===== config.mk =====
export PLATFORM = ihp-sg13g2
export DESIGN_NAME = bnn_uart_rx_flat
export DESIGN_NICKNAME = d
export VERILOG_FILES = /design/src/rtl/bnn_uart_pkg.sv /design/src/rtl/bnn_uart_rx_if.sv /design/src/rtl/bnn_byte_fifo.sv /design/src/rtl/bnn_uart_rx.sv /design/src/flat_wrapper.sv
export SDC_FILE = /design/constraint.sdc
export NUM_CORES = 1
export LEC_CHECK = 0
export ABC_AREA = 0
export BUFFER_PORTS_ARGS = -buffer_cell sg13g2_buf_2
export CAP_MARGIN = 40
export CORE_UTILIZATION = 50
export DETAILED_ROUTE_END_ITERATION = 10
export PLACE_DENSITY = 0.69
export SLEW_MARGIN = 20
export SYNTH_ARGS = -nofsm -noshare
export SYNTH_HDL_FRONTEND = slang
export SYNTH_SLANG_ARGS = --single-unit

===== constraint.sdc =====
create_clock -name clk -period 2.7 [get_ports clk]
set_input_delay 0.405 -clock clk [delete_from_list [all_inputs] [get_ports clk]]
set_output_delay 0.405 -clock clk [all_outputs]
set_load 0.1 [all_outputs]

===== src/rtl/bnn_uart_pkg.sv =====
// rtl/bnn_uart_pkg.sv - shared types and constants for the BNN UART receive path
package bnn_uart_pkg;

    localparam int UART_DATA_BITS       = 8;
    localparam int DEFAULT_CLKS_PER_BIT = 87;

    typedef enum logic [2:0] {
        IDLE,
        START,
        DATA,
        STOP,
        WAIT_IDLE
    } rx_state_e;

endpackage


===== src/rtl/bnn_uart_rx_if.sv =====
// rtl/bnn_uart_rx_if.sv - byte stream from the UART receiver to the BNN controller
interface bnn_uart_rx_if import bnn_uart_pkg::*; ();

    logic [UART_DATA_BITS-1:0] m_data;
    logic                      m_valid;
    logic                      m_ready;

    modport master (output m_data, output m_valid, input m_ready);
    modport slave  (input m_data, input m_valid, output m_ready);

endinterface


===== src/rtl/bnn_byte_fifo.sv =====
// rtl/bnn_byte_fifo.sv - small synchronous byte FIFO with simultaneous push/pop at full
module bnn_byte_fifo import bnn_uart_pkg::*; #(
    parameter  int DEPTH = 4,
    localparam int AW    = $clog2(DEPTH),
    localparam int CW    = AW + 1
) (
    input  logic                      clk,
    input  logic                      rst_n,
    input  logic                      push,
    input  logic [UART_DATA_BITS-1:0] push_data,
    input  logic                      pop,
    output logic [UART_DATA_BITS-1:0] pop_data,
    output logic                      full,
    output logic                      empty,
    output logic [CW-1:0]             count_next
);

    logic [UART_DATA_BITS-1:0] mem [DEPTH];
    logic [AW-1:0]             wr_ptr;
    logic [AW-1:0]             rd_ptr;
    logic [CW-1:0]             count;
    logic                      pop_ok;
    logic                      push_ok;

    assign full       = (count == CW'(DEPTH));
    assign empty      = (count == '0);
    assign pop_ok     = pop & ~empty;
    // A full FIFO still accepts a byte when the head leaves in the same cycle.
    assign push_ok    = push & (~full | pop_ok);
    assign count_next = count + CW'(push_ok) - CW'(pop_ok);
    assign pop_data   = empty ? '0 : mem[rd_ptr];

    // Pointer, occupancy and storage update; pointers wrap naturally at DEPTH.
    always_ff @(posedge clk) begin
        if (!rst_n) begin
            wr_ptr <= '0;
            rd_ptr <= '0;
            count  <= '0;
        end else begin
            if (push_ok) begin
                mem[wr_ptr] <= push_data;
                wr_ptr      <= wr_ptr + AW'(1);
            end
            if (pop_ok) begin
                rd_ptr <= rd_ptr + AW'(1);
            end
            count <= count_next;
        end
    end

endmodule


===== src/rtl/bnn_uart_rx.sv =====
// rtl/bnn_uart_rx.sv - oversampling 8N1 UART receiver with byte FIFO and CTS throttle
module bnn_uart_rx import bnn_uart_pkg::*; #(
    parameter int CLKS_PER_BIT = DEFAULT_CLKS_PER_BIT,
    parameter int FIFO_DEPTH   = 4
) (
    input  logic                 clk,
    input  logic                 rst_n,
    input  logic                 rx_i,
    bnn_uart_rx_if.master        m_if,
    output logic                 cts_n,
    output logic                 frame_err,
    output logic                 overrun,
    output logic                 busy
);

    localparam int CW  = $clog2(CLKS_PER_BIT);
    localparam int IW  = $clog2(UART_DATA_BITS);
    localparam int FCW = $clog2(FIFO_DEPTH) + 1;

    localparam logic [CW-1:0] HALF_LAST = CW'(CLKS_PER_BIT / 2 - 1);
    localparam logic [CW-1:0] BIT_LAST  = CW'(CLKS_PER_BIT - 1);
    localparam logic [IW-1:0] IDX_LAST  = IW'(UART_DATA_BITS - 1);

    logic                      rx_meta;
    logic                      rx_s;
    rx_state_e                 state;
    logic [CW-1:0]             bit_cnt;
    logic [IW-1:0]             bit_idx;
    logic [UART_DATA_BITS-1:0] shift;
    logic                      push;
    logic                      pop_ok;
    logic                      fifo_full;
    logic                      fifo_empty;
    logic [FCW-1:0]            count_next;

    // Two-flop synchroniser; resets to the idle-high line level.
    always_ff @(posedge clk) begin
        if (!rst_n) begin
            rx_meta <= 1'b1;
            rx_s    <= 1'b1;
        end else begin
            rx_meta <= rx_i;
            rx_s    <= rx_meta;
        end
    end

    // Deframing FSM: mid-start qualification, mid-bit data sampling, stop check.
    always_ff @(posedge clk) begin
        if (!rst_n) begin
            state     <= IDLE;
            bit_cnt   <= '0;
            bit_idx   <= '0;
            shift     <= '0;
            frame_err <= 1'b0;
        end else begin
            frame_err <= 1'b0;
            case (state)
                IDLE: begin
                    bit_cnt <= '0;
                    bit_idx <= '0;
                    if (!rx_s) state <= START;
                end
                START: begin
                    if (bit_cnt == HALF_LAST) begin
                        bit_cnt <= '0;
                        state   <= rx_s ? IDLE : DATA;
                    end else begin
                        bit_cnt <= bit_cnt + CW'(1);
                    end
                end
                DATA: begin
                    if (bit_cnt == BIT_LAST) begin
                        bit_cnt        <= '0;
                        shift[bit_idx] <= rx_s;
                        bit_idx        <= bit_idx + IW'(1);
                        if (bit_idx == IDX_LAST) state <= STOP;
                    end else begin
                        bit_cnt <= bit_cnt + CW'(1);
                    end
                end
                STOP: begin
                    if (bit_cnt == BIT_LAST) begin
                        bit_cnt <= '0;
                        if (rx_s) begin
                            state <= IDLE;
                        end else begin
                            frame_err <= 1'b1;
                            state     <= WAIT_IDLE;
                        end
                    end else begin
                        bit_cnt <= bit_cnt + CW'(1);
                    end
                end
                WAIT_IDLE: begin
                    bit_cnt <= '0;
                    if (rx_s) state <= IDLE;
                end
                default: state <= IDLE;
            endcase
        end
    end

    assign push   = (state == STOP) && (bit_cnt == BIT_LAST) && rx_s;
    assign pop_ok = m_if.m_valid & m_if.m_ready;
    assign busy   = (state != IDLE);

    bnn_byte_fifo #(.DEPTH(FIFO_DEPTH)) u_fifo (
        .clk        (clk),
        .rst_n      (rst_n),
        .push       (push),
        .push_data  (shift),
        .pop        (m_if.m_ready),
        .pop_data   (m_if.m_data),
        .full       (fifo_full),
        .empty      (fifo_empty),
        .count_next (count_next)
    );

    assign m_if.m_valid = ~fifo_empty;

    // Flow-control and drop reporting; CTS keeps one slot spare for an in-flight byte.
    always_ff @(posedge clk) begin
        if (!rst_n) begin
            cts_n   <= 1'b1;
            overrun <= 1'b0;
        end else begin
            cts_n   <= (count_next >= FCW'(FIFO_DEPTH - 1));
            overrun <= push & fifo_full & ~pop_ok;
        end
    end

endmodule


===== src/flat_wrapper.sv =====
// flat-port wrapper written by rule: the top's interface ports become plain ports
module bnn_uart_rx_flat import bnn_uart_pkg::*;
#(
    parameter int CLKS_PER_BIT = DEFAULT_CLKS_PER_BIT,
    parameter int FIFO_DEPTH   = 4
)
  (clk, rst_n, rx_i, cts_n, frame_err, overrun, busy, m_if_m_data, m_if_m_valid, m_if_m_ready);
  bnn_uart_rx_if m_if_i ();
  input  logic clk;
  input  logic rst_n;
  input  logic rx_i;
  output logic cts_n;
  output logic frame_err;
  output logic overrun;
  output logic busy;
  output wire logic [$bits(m_if_i.m_data)-1:0] m_if_m_data;
  output wire logic [$bits(m_if_i.m_valid)-1:0] m_if_m_valid;
  input wire logic [$bits(m_if_i.m_ready)-1:0] m_if_m_ready;
  assign m_if_m_data = m_if_i.m_data;
  assign m_if_m_valid = m_if_i.m_valid;
  assign m_if_i.m_ready = m_if_m_ready;
  bnn_uart_rx #(.CLKS_PER_BIT(CLKS_PER_BIT), .FIFO_DEPTH(FIFO_DEPTH)) u_core (.clk(clk), .rst_n(rst_n), .rx_i(rx_i), .m_if(m_if_i), .cts_n(cts_n), .frame_err(frame_err), .overrun(overrun), .busy(busy));
endmodule

# Yosys cells after proc, flatten, opt, wreduce, memory -nomap -nowiden
# Memory sizes are Yosys's and may differ from the RTL's. A register that Yosys moved wholly into a read port is not among the register bits.
# Cells that the tools add are included.
dict set report word_totals {
  ram_bits 32
  wordCells 82
  output_inout_bits 13
  mem_count 1
  inputBits 4
  ff_bits 33
  rom_bits 0
  latchBits 0
}
dict set report op_classes {
  div_mod_pow 0
  shifts 0
  magnitude_cmp 3
  addsub 6
  reduce_logical 14
  n_mux 24
  n_mul 0
  n_eq_ne 14
  bitwise_logic 8
}
# memory depth width rd rd_clocked_by_memory_dff write_ports line
set mem_list {}
lappend mem_list {u_core.u_fifo.mem 4 8 1 1 1 bnn_byte_fifo.sv:18} ;# logic [UART_DATA_BITS-1:0] mem [DEPTH];
# op n
set op_table {}
lappend op_table {{two-way mux 3 bit} 8}
lappend op_table {{one-hot mux 7 bit (3 select lines)} 1}
lappend op_table {{one-hot mux 3 bit (5 select lines)} 1}
lappend op_table {{two-way mux 7 bit} 2}
lappend op_table {{!= test 2 x 1 -> 1 bit, second input constant} 5}
lappend op_table {{== test 3 bit, second input constant} 3}
lappend op_table {{bitwise mux 8 bit} 1}
lappend op_table {{two-way mux 8 bit} 1}
lappend op_table {{adder 7 x 1 -> 7 bit, second input constant} 1}
lappend op_table {{== test 7 x 6 -> 1 bit, second input constant} 1}
lappend op_table {{== test 7 bit, second input constant} 1}
lappend op_table {{== test 3 x 2 -> 1 bit, second input constant} 2}
lappend op_table {{logical NOT 3 bit} 2}
lappend op_table {{two-way mux 2 bit} 3}
lappend op_table {{one-hot mux 3 bit (2 select lines)} 1}
lappend op_table {{AND reduction 6 bit} 1}
lappend op_table {{nonzero test 3 bit} 2}
lappend op_table {{two-way mux 1 bit} 5}
lappend op_table {{adder 2 x 1 -> 2 bit, second input constant} 2}
lappend op_table {{bitwise AND 1 bit} 4}
lappend op_table {{< comparator 3 x 4 -> 1 bit, second input constant} 1}
lappend op_table {{AND reduction 2 bit} 2}
lappend op_table {{OR reduction 2 bit} 2}
lappend op_table {{adder 3 x 1 -> 3 bit} 1}
lappend op_table {{other kinds (12)} 16}

# Depth between registers and ports, before layout
# Gate-level depths: netlist of the first run.
dict set report logic_depth {
  word_depth 8
  mapped_depth 7
  mapped_depth_nobuf 5
}

# Modules after synthesis
# From an unflattened synthesis of the first run, not the netlist that was laid out.
dict set report unflattened {
  hier_cells 295
  hier_area_um2 6165.3
}
# mod n_inst area_each_um2 seq_area_each_um2 cells_per_inst
set modules_own_cells {}
lappend modules_own_cells {bnn_byte_fifo 1 3616.1 2008.5 146}
lappend modules_own_cells {bnn_uart_rx 1 2549.2 1273.7 149}

# Least setup slack after synthesis of the first run
# OpenSTA, ideal clock, no wires.
dict set report synth_path {
  kind {flip-flop to output port}
  from {reg with a tool-made name}
  to {out m_if_m_data[0]}
  path_slack_ns 0.985
  t_required_ns 2.295
  path_stages_with_launch 4
  n_path_buf 1
  arrival_time_ns 1.310
  path_cell_list {dfrbpq_1 -> buf_1 -> mux4_1 -> nor2b_1}
}
# item line
set synth_rtl {}
lappend synth_rtl {{end: declaration} flat_wrapper.sv:16} ;# output wire logic [$bits(m_if_i.m_data)-1:0] m_if_m_data;

# Worst setup path in the final report of the first run
dict set report layout_path {
  from {reg u_core.bit_cnt[0]}
  to {mem u_core.u_fifo.mem[0][4]}
}
dict set report layout_between {
  elab_chain_len 7
}
# item line
set layout_rtl {}
lappend layout_rtl {{start: declaration} bnn_uart_rx.sv:27} ;# logic [CW-1:0] bit_cnt;
lappend layout_rtl {{start signal: assignment} bnn_uart_rx.sv:68} ;# bit_cnt <= bit_cnt + CW'(1);
lappend layout_rtl {{start signal: assignment} bnn_uart_rx.sv:78} ;# bit_cnt <= bit_cnt + CW'(1);
lappend layout_rtl {{start signal: assignment} bnn_uart_rx.sv:91} ;# bit_cnt <= bit_cnt + CW'(1);
lappend layout_rtl {{== test 7 bit} bnn_uart_rx.sv:103} ;# assign push = (state == STOP) && (bit_cnt == BIT_LAST) && rx_s;
lappend layout_rtl {{logical AND 1 bit (2 in a row)} bnn_uart_rx.sv:103}
lappend layout_rtl {{bitwise AND 1 bit} bnn_byte_fifo.sv:29} ;# assign push_ok = push & (~full | pop_ok);
lappend layout_rtl {{two-way mux 1 bit} bnn_byte_fifo.sv:40} ;# if (push_ok) begin
lappend layout_rtl {{two-way mux 1 bit} bnn_byte_fifo.sv:35} ;# if (!rst_n) begin
lappend layout_rtl {{two-way mux 1 bit (not written as such)} bnn_byte_fifo.sv:41} ;# mem[wr_ptr] <= push_data;
lappend layout_rtl {{end: declaration} bnn_byte_fifo.sv:18}
# No other way between the ends.

==> qor.csv, run 1 <==
metric,value,unit
status,finished with violations,
violations,fanout limit,
ys_warn_count,1,
ant_nets,0,
ys_top_cells_by_area,"dfrbpq_1, mux2_1, mux4_1",
drv_fanout,1,
die_w,145,microns
root_buffer,buf_4,
wl_per_cell,21.3,microns
htreeDepth,4,
worstPathArrival,2160,ps
fillers,604,
syn_area,6090,sq um
die_h,145,microns
clkTransAtPathRegs,30,ps
pin_count,17,
dp_hpwl,6370,microns
cts_setup_buffers,0,
insertion_delay,340,ps
ctsResizeCount,0,
cts_tree,built,
grt_max_degree,17,
routabilityCongestion,0.451,
start_util,0.524,
synth_top_area_cell,dfrbpq_1,
dr.pass1.iters,4,
ir_drop,0.00207,V
wl,8800,microns
crit_fanout,8,
rsz0062_at_grt,false,
finClkSkew,4.61,ps
num_vias,2317,
antenna_cells,0,
final-hold-violation-count,0,
leakage,311,nW
routed_via_density,5.61,
track_usage,0.0621,
max_freq,514,MHz
fin_tns_setup,0,ps
portBuffers,16,
synth.avg_cell_area,20.2,sq um
cts.path.max_buffers,2,
cap_violations,0,
critPathLaunchType,flip-flop,
ys_seq_area_frac,0.539,
period_share,0.720,
slew_violations,0,
ys.flop_type,dfrbpq_1,
drive_gt1_frac,0.0944,
power_density,308,nW/um^2
area_growth,17.8,%
grt_pass1_vias,2422,
dieArea,21100,sq um
clkSinkCount,67,
rows,28,
grt_antenna_before_repair,0,
syn-instance-count,301,
drc,0,
worstPathRequired,2910,ps
yosysTopAreaCellShare,0.539,
synth_seq_cells,67,
setup_viol,0,
fin_crit,1940,ps
hold_class,input pin to flip-flop,
core,11600,sq um
setup.worst_path.end_class,flip-flop,
crit_type,flip-flop to flip-flop,
synth_cell_types,29,
maxSlewHeadroom,0.760,
worst_pin_slew,603,ps
final_util,0.617,
ctsHoldBuffers,0,
numCtsBuffers,17,
n_tap_cell,0,
overflow,0,
grt_pass1_wl,14700,microns
dr.first_iter.drc_count,147,
final_nets,406,
## worst max-delay path, cell delays in order, from the launching register on
cell	delay [ps]
dfrbpq_1	220
nand2b_2	160
nor4_2	130
buf_1	180
nand4_1	300
nand3b_1	580
mux2_1	250
## layout make-up
class / instances / area [sq um] / area share
clock buffers: 17 / 392 / 0.0546
clock inverters: 13 / 70.8 / 0.00986
inverters: 13 / 70.8 / 0.00986
multi-input cells: 206 / 2630 / 0.366
flip-flops and latches: 67 / 3280 / 0.457
tie cells: 67 / 486 / 0.0677
repair buffers: 30 / 247 / 0.0344
## layer usage
metal	wire [microns]	vias to the layer above	track usage
Metal1	-	1277	-
Metal3	3670	52	0.0922
Metal2	4830	988	0.166
Metal5	0	-	0
Metal4	296	0	0
## Yosys cell counts (all sizes together), types with 10 or more instances
library cell and count:
dfrbpq 67, mux2 44, nor2 16, nor2b 15, nor3 15, and2 14
buf 14, o21ai 14, inv 13, nand3 13, nand4 12, a21oi 11
nand2 10
## through the flow
stage | setup WS [ps] | hold WS [ps] | std cells | instance area [sq um] | power (W)
after floorplan | 985 | 253 | 367 | 6570 | 0.00146
after global placement | 850 | 256 | 383 | 6720 | 0.00148
after detailed placement | 788 | 260 | 383 | 6720 | 0.00148
after CTS | 773 | 211 | 413 | 7180 | 0.00223
after global routing | 609 | 203 | 413 | 7180 | 0.00230
final | 756 | 226 | 413 | 7180 | 0.00221
## logic make-up after synthesis
family | synth area share
and+or+nand+nor | 0.177
AOI/OAI and AO/OA | 0.0494
other | 0.00119
DFF | 0.539
xor gates and xnor gates | 0.0238
buffers and inverters | 0.0286
muxes | 0.181
## worst paths after layout
kind	slack, ps	endpoint	cells past startpoint	from
max reg2reg	760	u_core.u_fifo.mem[0][4]$_DFFE_PP_	6	u_core.bit_cnt[0]$_SDFFE_PN0P_
min	230	u_core.rx_meta$_SDFF_PN1_	2	rx_i
max	760	u_core.u_fifo.mem[0][4]$_DFFE_PP_	6	u_core.bit_cnt[0]$_SDFFE_PN0P_
min reg2reg	270	u_core.rx_s$_SDFF_PN1_	1	u_core.rx_meta$_SDFF_PN1_
## registers in the layout, summed over array words and instances, names as in the netlist, named ones only
name and cells:
u_core.bit_cnt 7, u_core.u_fifo.count 3, u_core.cts_n 1, u_core.u_fifo.mem 32, u_core.rx_s 1, u_core.u_fifo.wr_ptr 2, u_core.overrun 1, u_core.bit_idx 3
u_core.u_fifo.rd_ptr 2, u_core.frame_err 1, u_core.rx_meta 1, u_core.shift 8, u_core.state 3
## cells in the final DEF (no fill, tap or decap), types with 12 or more instances in the layout
cell type	n
dfrbpq_1	67
tiehi	67
mux2_1	44
inv_1	26
nor2_1	16
buf_8	16
buf_2	16
nor2b_1	15
o21ai_1	14
and2_1	14
buf_1	14
nand3_1	13
nand4_1	12
## power by group
part | internal [W] | switching, W
logic | 0.0000343 | 0.0000735
registers | 0.00135 | 0.00000658
clock network | 0.000461 | 0.000287
total | 0.00185 | 0.000367
Note: power is estimated with default switching activity, not from simulation.
==> run 2: changes to the inputs <==
Settings changed: ABC_AREA 0 to 1, PLACE_DENSITY 0.69 to 0.72.
Clock period 2.7 ns to 1.6 ns, I/O delays scaled along.
==> run 2 against run 1 <==
The run still ends with fanout limit unresolved. Register-to-register slack worse by 520 ps. Non-clock buffer count grew 6. Sequential power rose by 81%. Global-route usage rose by 0.23 points. Flip-flop and latch count is the same. Clock power grew 68%. Largest cell class unchanged. Highest routed layer unchanged.
==> qor.csv, run 2 <==
metric,value,unit
critPathLaunchType,flip-flop,
syn-instance-count,389,
wl_per_cell,18.3,microns
worstHoldStart,rx_i,
ys_top_cells_by_area,"dfrbpq_1, o21ai_1, nand2_1",
rr_startpoint,u_core.bit_cnt[2]$_SDFFE_PN0P_,
dr.pass1.iters,4,
top_regs,"u_core.u_fifo.mem (32), u_core.shift (8), u_core.bit_cnt (7)",
rsz0062_at_grt,false,
final_area,7080,sq um
p_clk_frac,0.261,
period_share,0.943,
rr_worst_depth,9,
final_nets,499,
hold_class,input pin to flip-flop,
wl,9260,microns
clkSinkCount,67,
synth_cell_types,27,
core,11600,sq um
worstPathRequired,1360,ps
maxSlewHeadroom,0.913,
drv_fanout,1,
final-hold-violation-count,0,
worstPathArrival,1270,ps
overflow,0,
n_tap_cell,0,
ys_warn_count,1,
pwr-share-seq,0.508,
synth_common_cells,"dfrbpq_1, nand2_1, o21ai_1",
ctsHoldBuffers,0,
drc,0,
grt_max_degree,17,
power_density,684,nW/um^2
ys_seq_area_frac,0.543,
fin_crit,1510,ps
area_growth,17.1,%
numCtsBuffers,17,
leakage,308,nW
num_vias,2720,
finClkSkew,4.66,ps
ir_drop,0.0122,V
largest_register_ff_count,32,
die_w,145,microns
routed_via_density,5.38,
synth.avg_cell_area,15.5,sq um
routabilityCongestion,0.454,
final_cells,506,
die_h,145,microns
ant_nets,0,
portBuffers,16,
reg2reg_slack,240,ps
fin_tns_setup,0,ps
finalHoldWorstSlack,65.3,ps
track_usage,0.0645,
timing.rr.end,u_core.u_fifo.mem[0][1]$_DFFE_PP_,
placedCellCount,476,
rows,28,
start_util,0.522,
setup_viol,0,
netSwitchingPower,0.00138,W
setup.worst_path.end_class,primary output,
synth_top_area_cell,dfrbpq_1,
clkTransAtPathRegs,30,ps
grt_antenna_before_repair,0,
dpl_cell_area,6600,sq um
grt_pass1_vias,2753,
drive_gt1_frac,0.101,
insertion_delay,330,ps
cap_violations,0,
cts_tree,built,
synth_seq_cells,67,
violations,fanout limit,
dp_hpwl,6860,microns
root_buffer,buf_4,
cts.path.max_buffers,2,
power.share.combinational,0.232,
crit_type,flip-flop to primary output,
min_to,u_core.rx_meta$_SDFF_PN1_,
synth_most_common_cell,dfrbpq_1,
worst_pin_slew,217,ps
yosysTopAreaCellShare,0.543,
status,finished with violations,
dieArea,21000,sq um
syn_area,6040,sq um
htreeDepth,4,
p_int,0.00346,W
antenna_cells,0,
worstHoldPathCells,2,
final_cell_mix,"dfrbpq_1, tiehi, inv_1",
largest_register,u_core.u_fifo.mem,
slew_violations,0,
netSwitchingFraction,0.285,
max_freq,663,MHz
dr.first_iter.drc_count,141,
pin_count,17,
crit_fanout,8,
grt_pass1_wl,15800,microns
ys.flop_type,dfrbpq_1,
[run 2: cell types whose count changed after synthesis, sizes merged, moves of 29 or more]
cell,delta
a21oi,+29
inv,+41
mux2,-44
nand2,+46
o21ai,+38
[run 2: cells by family after synthesis]
group | Yosys count | share of synthesized area
other cells | 1 | 0.00120
simple gates | 155 | 0.219
compound gates | 92 | 0.139
buf+inv | 69 | 0.0856
flops | 67 | 0.543
xor+xnor | 5 | 0.0120
[run 2: routing by layer]
layer,up-vias,share of wire,track usage,routed length [microns]
Metal2,1204,0.57,0.172,5250
Metal4,0,0.020,0.000655,186
Metal3,39,0.41,0.0949,3830
Metal1,1477,-,-,-
Metal5,-,0,0,0
[run 2: worst max-delay path, cell delays in order (launching register included)]
cell and delay, ps:
dfrbpq_1 170, inv_1 130, buf_1 190, a21oi_1 100, o21ai_1 60, a21oi_1 80
buf_2 210
[run 2: worst max-delay path by stage]
stage	to	from	slack (ps)
2_1_floorplan	m_if_m_data[5]	flip-flop	50
3_3_place_gp	u_core.u_fifo.mem[0][5]$_DFFE_PP_	u_core.bit_cnt[2]$_SDFFE_PN0P_	300
3_5_place_dp	u_core.u_fifo.mem[0][1]$_DFFE_PP_	u_core.bit_cnt[2]$_SDFFE_PN0P_	260
4_1_cts	m_if_m_data[6]	flip-flop	70
5_1_grt	m_if_m_data[7]	flip-flop	4
6_report	m_if_m_data[3]	flip-flop	90
[run 2: through the flow]
stage	utilization	power (W)	worst slack, ps
2_1_floorplan	-	0.00335	51.4
3_3_place_gp	0.570	0.00357	304
3_5_place_dp	0.570	0.00359	263
4_1_cts	0.610	0.00486	67.9
5_1_grt	0.611	0.00504	3.62
6_report	0.611	0.00484	90.8
[run 2: repair_timing]
action | in CTS | in global routing
setup buffers | 0 | 0
resized for setup | 0 | 3
setup endpoints to repair | 0 | 2
[run 2: final cells by class]
cell class | instances | area, sq um
clock buffer | 17 | 392
clock inverter | 13 | 70.8
fill | 635 | 4510
inverter | 54 | 307
multi-input combinational | 252 | 2240
sequential | 67 | 3280
tie | 67 | 486
timing repair buffer | 36 | 303
[run 2: power groups by stage]
| stage | registers (W) | clock network (W) | logic (W) |
|---|---|---|---|
| 3_3_place_gp | 0.00248 | 0 | 0.00109 |
| 3_5_place_dp | 0.00248 | 0 | 0.00111 |
| 2_1_floorplan | 0.00251 | 0 | 0.000844 |
| 4_1_cts | 0.00246 | 0.00128 | 0.00112 |
| 5_1_grt | 0.00246 | 0.00136 | 0.00122 |
| 6_report | 0.00246 | 0.00126 | 0.00112 |
==> run 3: changes to the inputs <==
Settings changed: SYNTH_HIERARCHICAL set to 1.
==> run 3 against run 2 <==
Largest cell class unchanged. Combinational power up 26%. Critical path depth up 10. Synthesized cell count up 8.7%. Critical endpoint is now u_core/cts_n$_SDFF_PN1_. The run still ends with fanout limit unresolved. Core utilization up 0.55 points. Clock power about the same. Power up 6.5%. Fmax down 0.48%. Global-route usage up 0.22 points. Die area up 4.3%. Clock skew down 1.3 ps. Final cell count up 9.3%. Sequential power about the same.
==> qor.csv, run 3 <==
metric,value,unit
syn-instance-count,423,
synth_top_area_cell,dfrbpq_1,
crit_type,flip-flop to flip-flop,
grt_antenna_before_repair,0,
root_buffer,buf_4,
worstPathArrival,1730,ps
rr_worst_depth,16,
final_nets,546,
drc,0,
ant_nets,0,
wl_per_cell,18.0,microns
setup_viol,0,
start_util,0.519,
numCtsBuffers,17,
htreeDepth,4,
synth_seq_cells,67,
ys.flop_type,dfrbpq_1,
largest_register,u_core/u_fifo/mem,
rows,29,
power_density,679,nW/um^2
final_common_cell,nand2_1,
num_vias,2836,
ctsHoldBuffers,0,
ir_drop,0.0149,V
power.share.combinational,0.273,
cap_violations,0,
hold_class,input pin to flip-flop,
n_tap_cell,0,
maxSlewHeadroom,0.913,
portBuffers,16,
drv_fanout,1,
pin_count,17,
drive_gt1_frac,0.154,
dpl_cell_area,7010,sq um
final_area,7590,sq um
die_w,148,microns
crit_fanout,4,
wl,9930,microns
finClkSkew,3.36,ps
grt_max_degree,17,
setup.worst_path.end_class,flip-flop,
syn_area,6380,sq um
final-hold-violation-count,0,
worst_pin_slew,218,ps
dp_hpwl,7490,microns
period_share,0.948,
grt_pass1_vias,2909,
cts_tree,built,
track_usage,0.0667,
synth_cell_types,27,
routabilityCongestion,0.461,
die_h,148,microns
violations,fanout limit,
rsz0062_at_grt,true,
synth_common_cells,"nand2_1, dfrbpq_1, o21ai_1",
dr.first_iter.drc_count,190,
status,finished with violations,
top_regs,"u_core/u_fifo/mem (32), u_core/shift (8), u_core/bit_cnt (7)",
routed_via_density,5.13,
area_growth,18.9,%
critPathLaunchType,flip-flop,
netSwitchingPower,0.00154,W
p_int,0.00361,W
fin_tns_setup,0,ps
largest_register_ff_count,32,
reg2reg_slack,80,ps
worstHoldPathCells,2,
insertion_delay,330,ps
dieArea,21900,sq um
synth_most_common_cell,nand2_1,
ys_top_cells_by_area,"dfrbpq_1, nand2_1, o21ai_1",
max_freq,659,MHz
dr.pass1.iters,4,
overflow,0,
final_cell_mix,"nand2_1, tiehi, dfrbpq_1",
clkSinkCount,67,
netSwitchingFraction,0.300,
pwr-share-seq,0.483,
fin_crit,1520,ps
slew_violations,0,
p_clk_frac,0.244,
yosysTopAreaCellShare,0.514,
cts.path.max_buffers,2,
leakage,326,nW
grt_pass1_wl,16600,microns
ys_warn_count,5,
core,12300,sq um
ys_seq_area_frac,0.514,
clkTransAtPathRegs,30,ps
antenna_cells,0,
synth.avg_cell_area,15.1,sq um
worstPathRequired,1810,ps
[run 3: changes by cell type after synthesis, sizes merged, moves of 3 or more]
cell | before | now
nor2 | 27 | 39
inv | 54 | 47
nand2 | 56 | 88
a21oi | 40 | 34
nor4 | 5 | 0
buf | 15 | 12
nand3 | 18 | 31
o21ai | 52 | 44
nor2b | 3 | 9
[run 3: cell families after synthesis]
family | share of synthesized area
AO/OA/AOI/OAI | 0.111
XOR/XNOR | 0.0136
buffers and inverters | 0.0693
flip-flops | 0.514
other | 0.00227
AND/OR/NAND/NOR | 0.290
[run 3: worst paths after layout]
kind | startpoint | end
max | u_core/bit_cnt[1]$_SDFFE_PN0P_ | u_core/cts_n$_SDFF_PN1_
min | rx_i | u_core/rx_meta$_SDFF_PN1_
max reg2reg | u_core/bit_cnt[1]$_SDFFE_PN0P_ | u_core/cts_n$_SDFF_PN1_
min reg2reg | u_core/rx_meta$_SDFF_PN1_ | u_core/rx_s$_SDFF_PN1_
[run 3: layer usage]
metal	routed length, microns	GRT usage	vias to the layer above	share of wire
Metal5	0	0	-	0
Metal3	3970	0.0986	32	0.40
Metal2	5820	0.178	1204	0.59
Metal1	-	-	1600	-
Metal4	144	0	0	0.014
[run 3: worst max-delay path, cell delays in order, from the launching register on]
cell	delay (ps)
dfrbpq_2	200
inv_4	30
nor2_2	70
nand2_2	50
nor2_2	80
nand2_2	70
nor3_2	160
inv_1	60
nand3_1	80
xnor2_1	120
nand3_1	150
nand2_1	80
nand2_2	50
nand2_2	40
inv_2	30
a21oi_2	60
nand2_1	50
[run 3: power by group through the flow]
stage / logic [W] / clock network (W) / registers (W)
final: 0.00141 / 0.00126 / 0.00249
after global routing: 0.00154 / 0.00137 / 0.00250
after CTS: 0.00133 / 0.00129 / 0.00249
after detailed placement: 0.00133 / 0 / 0.00252
after global placement: 0.00131 / 0 / 0.00251
after floorplan: 0.00103 / 0 / 0.00254
[run 3: layout make-up]
class,count,area (sq um)
fill,670,4720
sequential,67,3290
inverter,47,285
timing repair buffer,47,414
clock inverter,13,70.8
tie,67,486
multi-input combinational,295,2660
clock buffer,17,392
[run 3: timing repair]
item                                    in CTS  in global routing
gates resized for setup                      0                 17
setup buffers                                0                  7
endpoints found under the setup margin       0                 39
[run 3: through the flow]
stage | util | instances | total power [W] | hold WS [ps] | worst slack [ps]
after floorplan | - | 488 | 0.00357 | 253 | 108
after global placement | 0.570 | 516 | 0.00382 | 264 | 152
after detailed placement | 0.570 | 516 | 0.00384 | 272 | 47.6
after CTS | 0.607 | 546 | 0.00511 | 55.2 | 41.3
after global routing | 0.617 | 553 | 0.00541 | 44.2 | -59.9
final | 0.617 | 553 | 0.00516 | 64.2 | 83.6
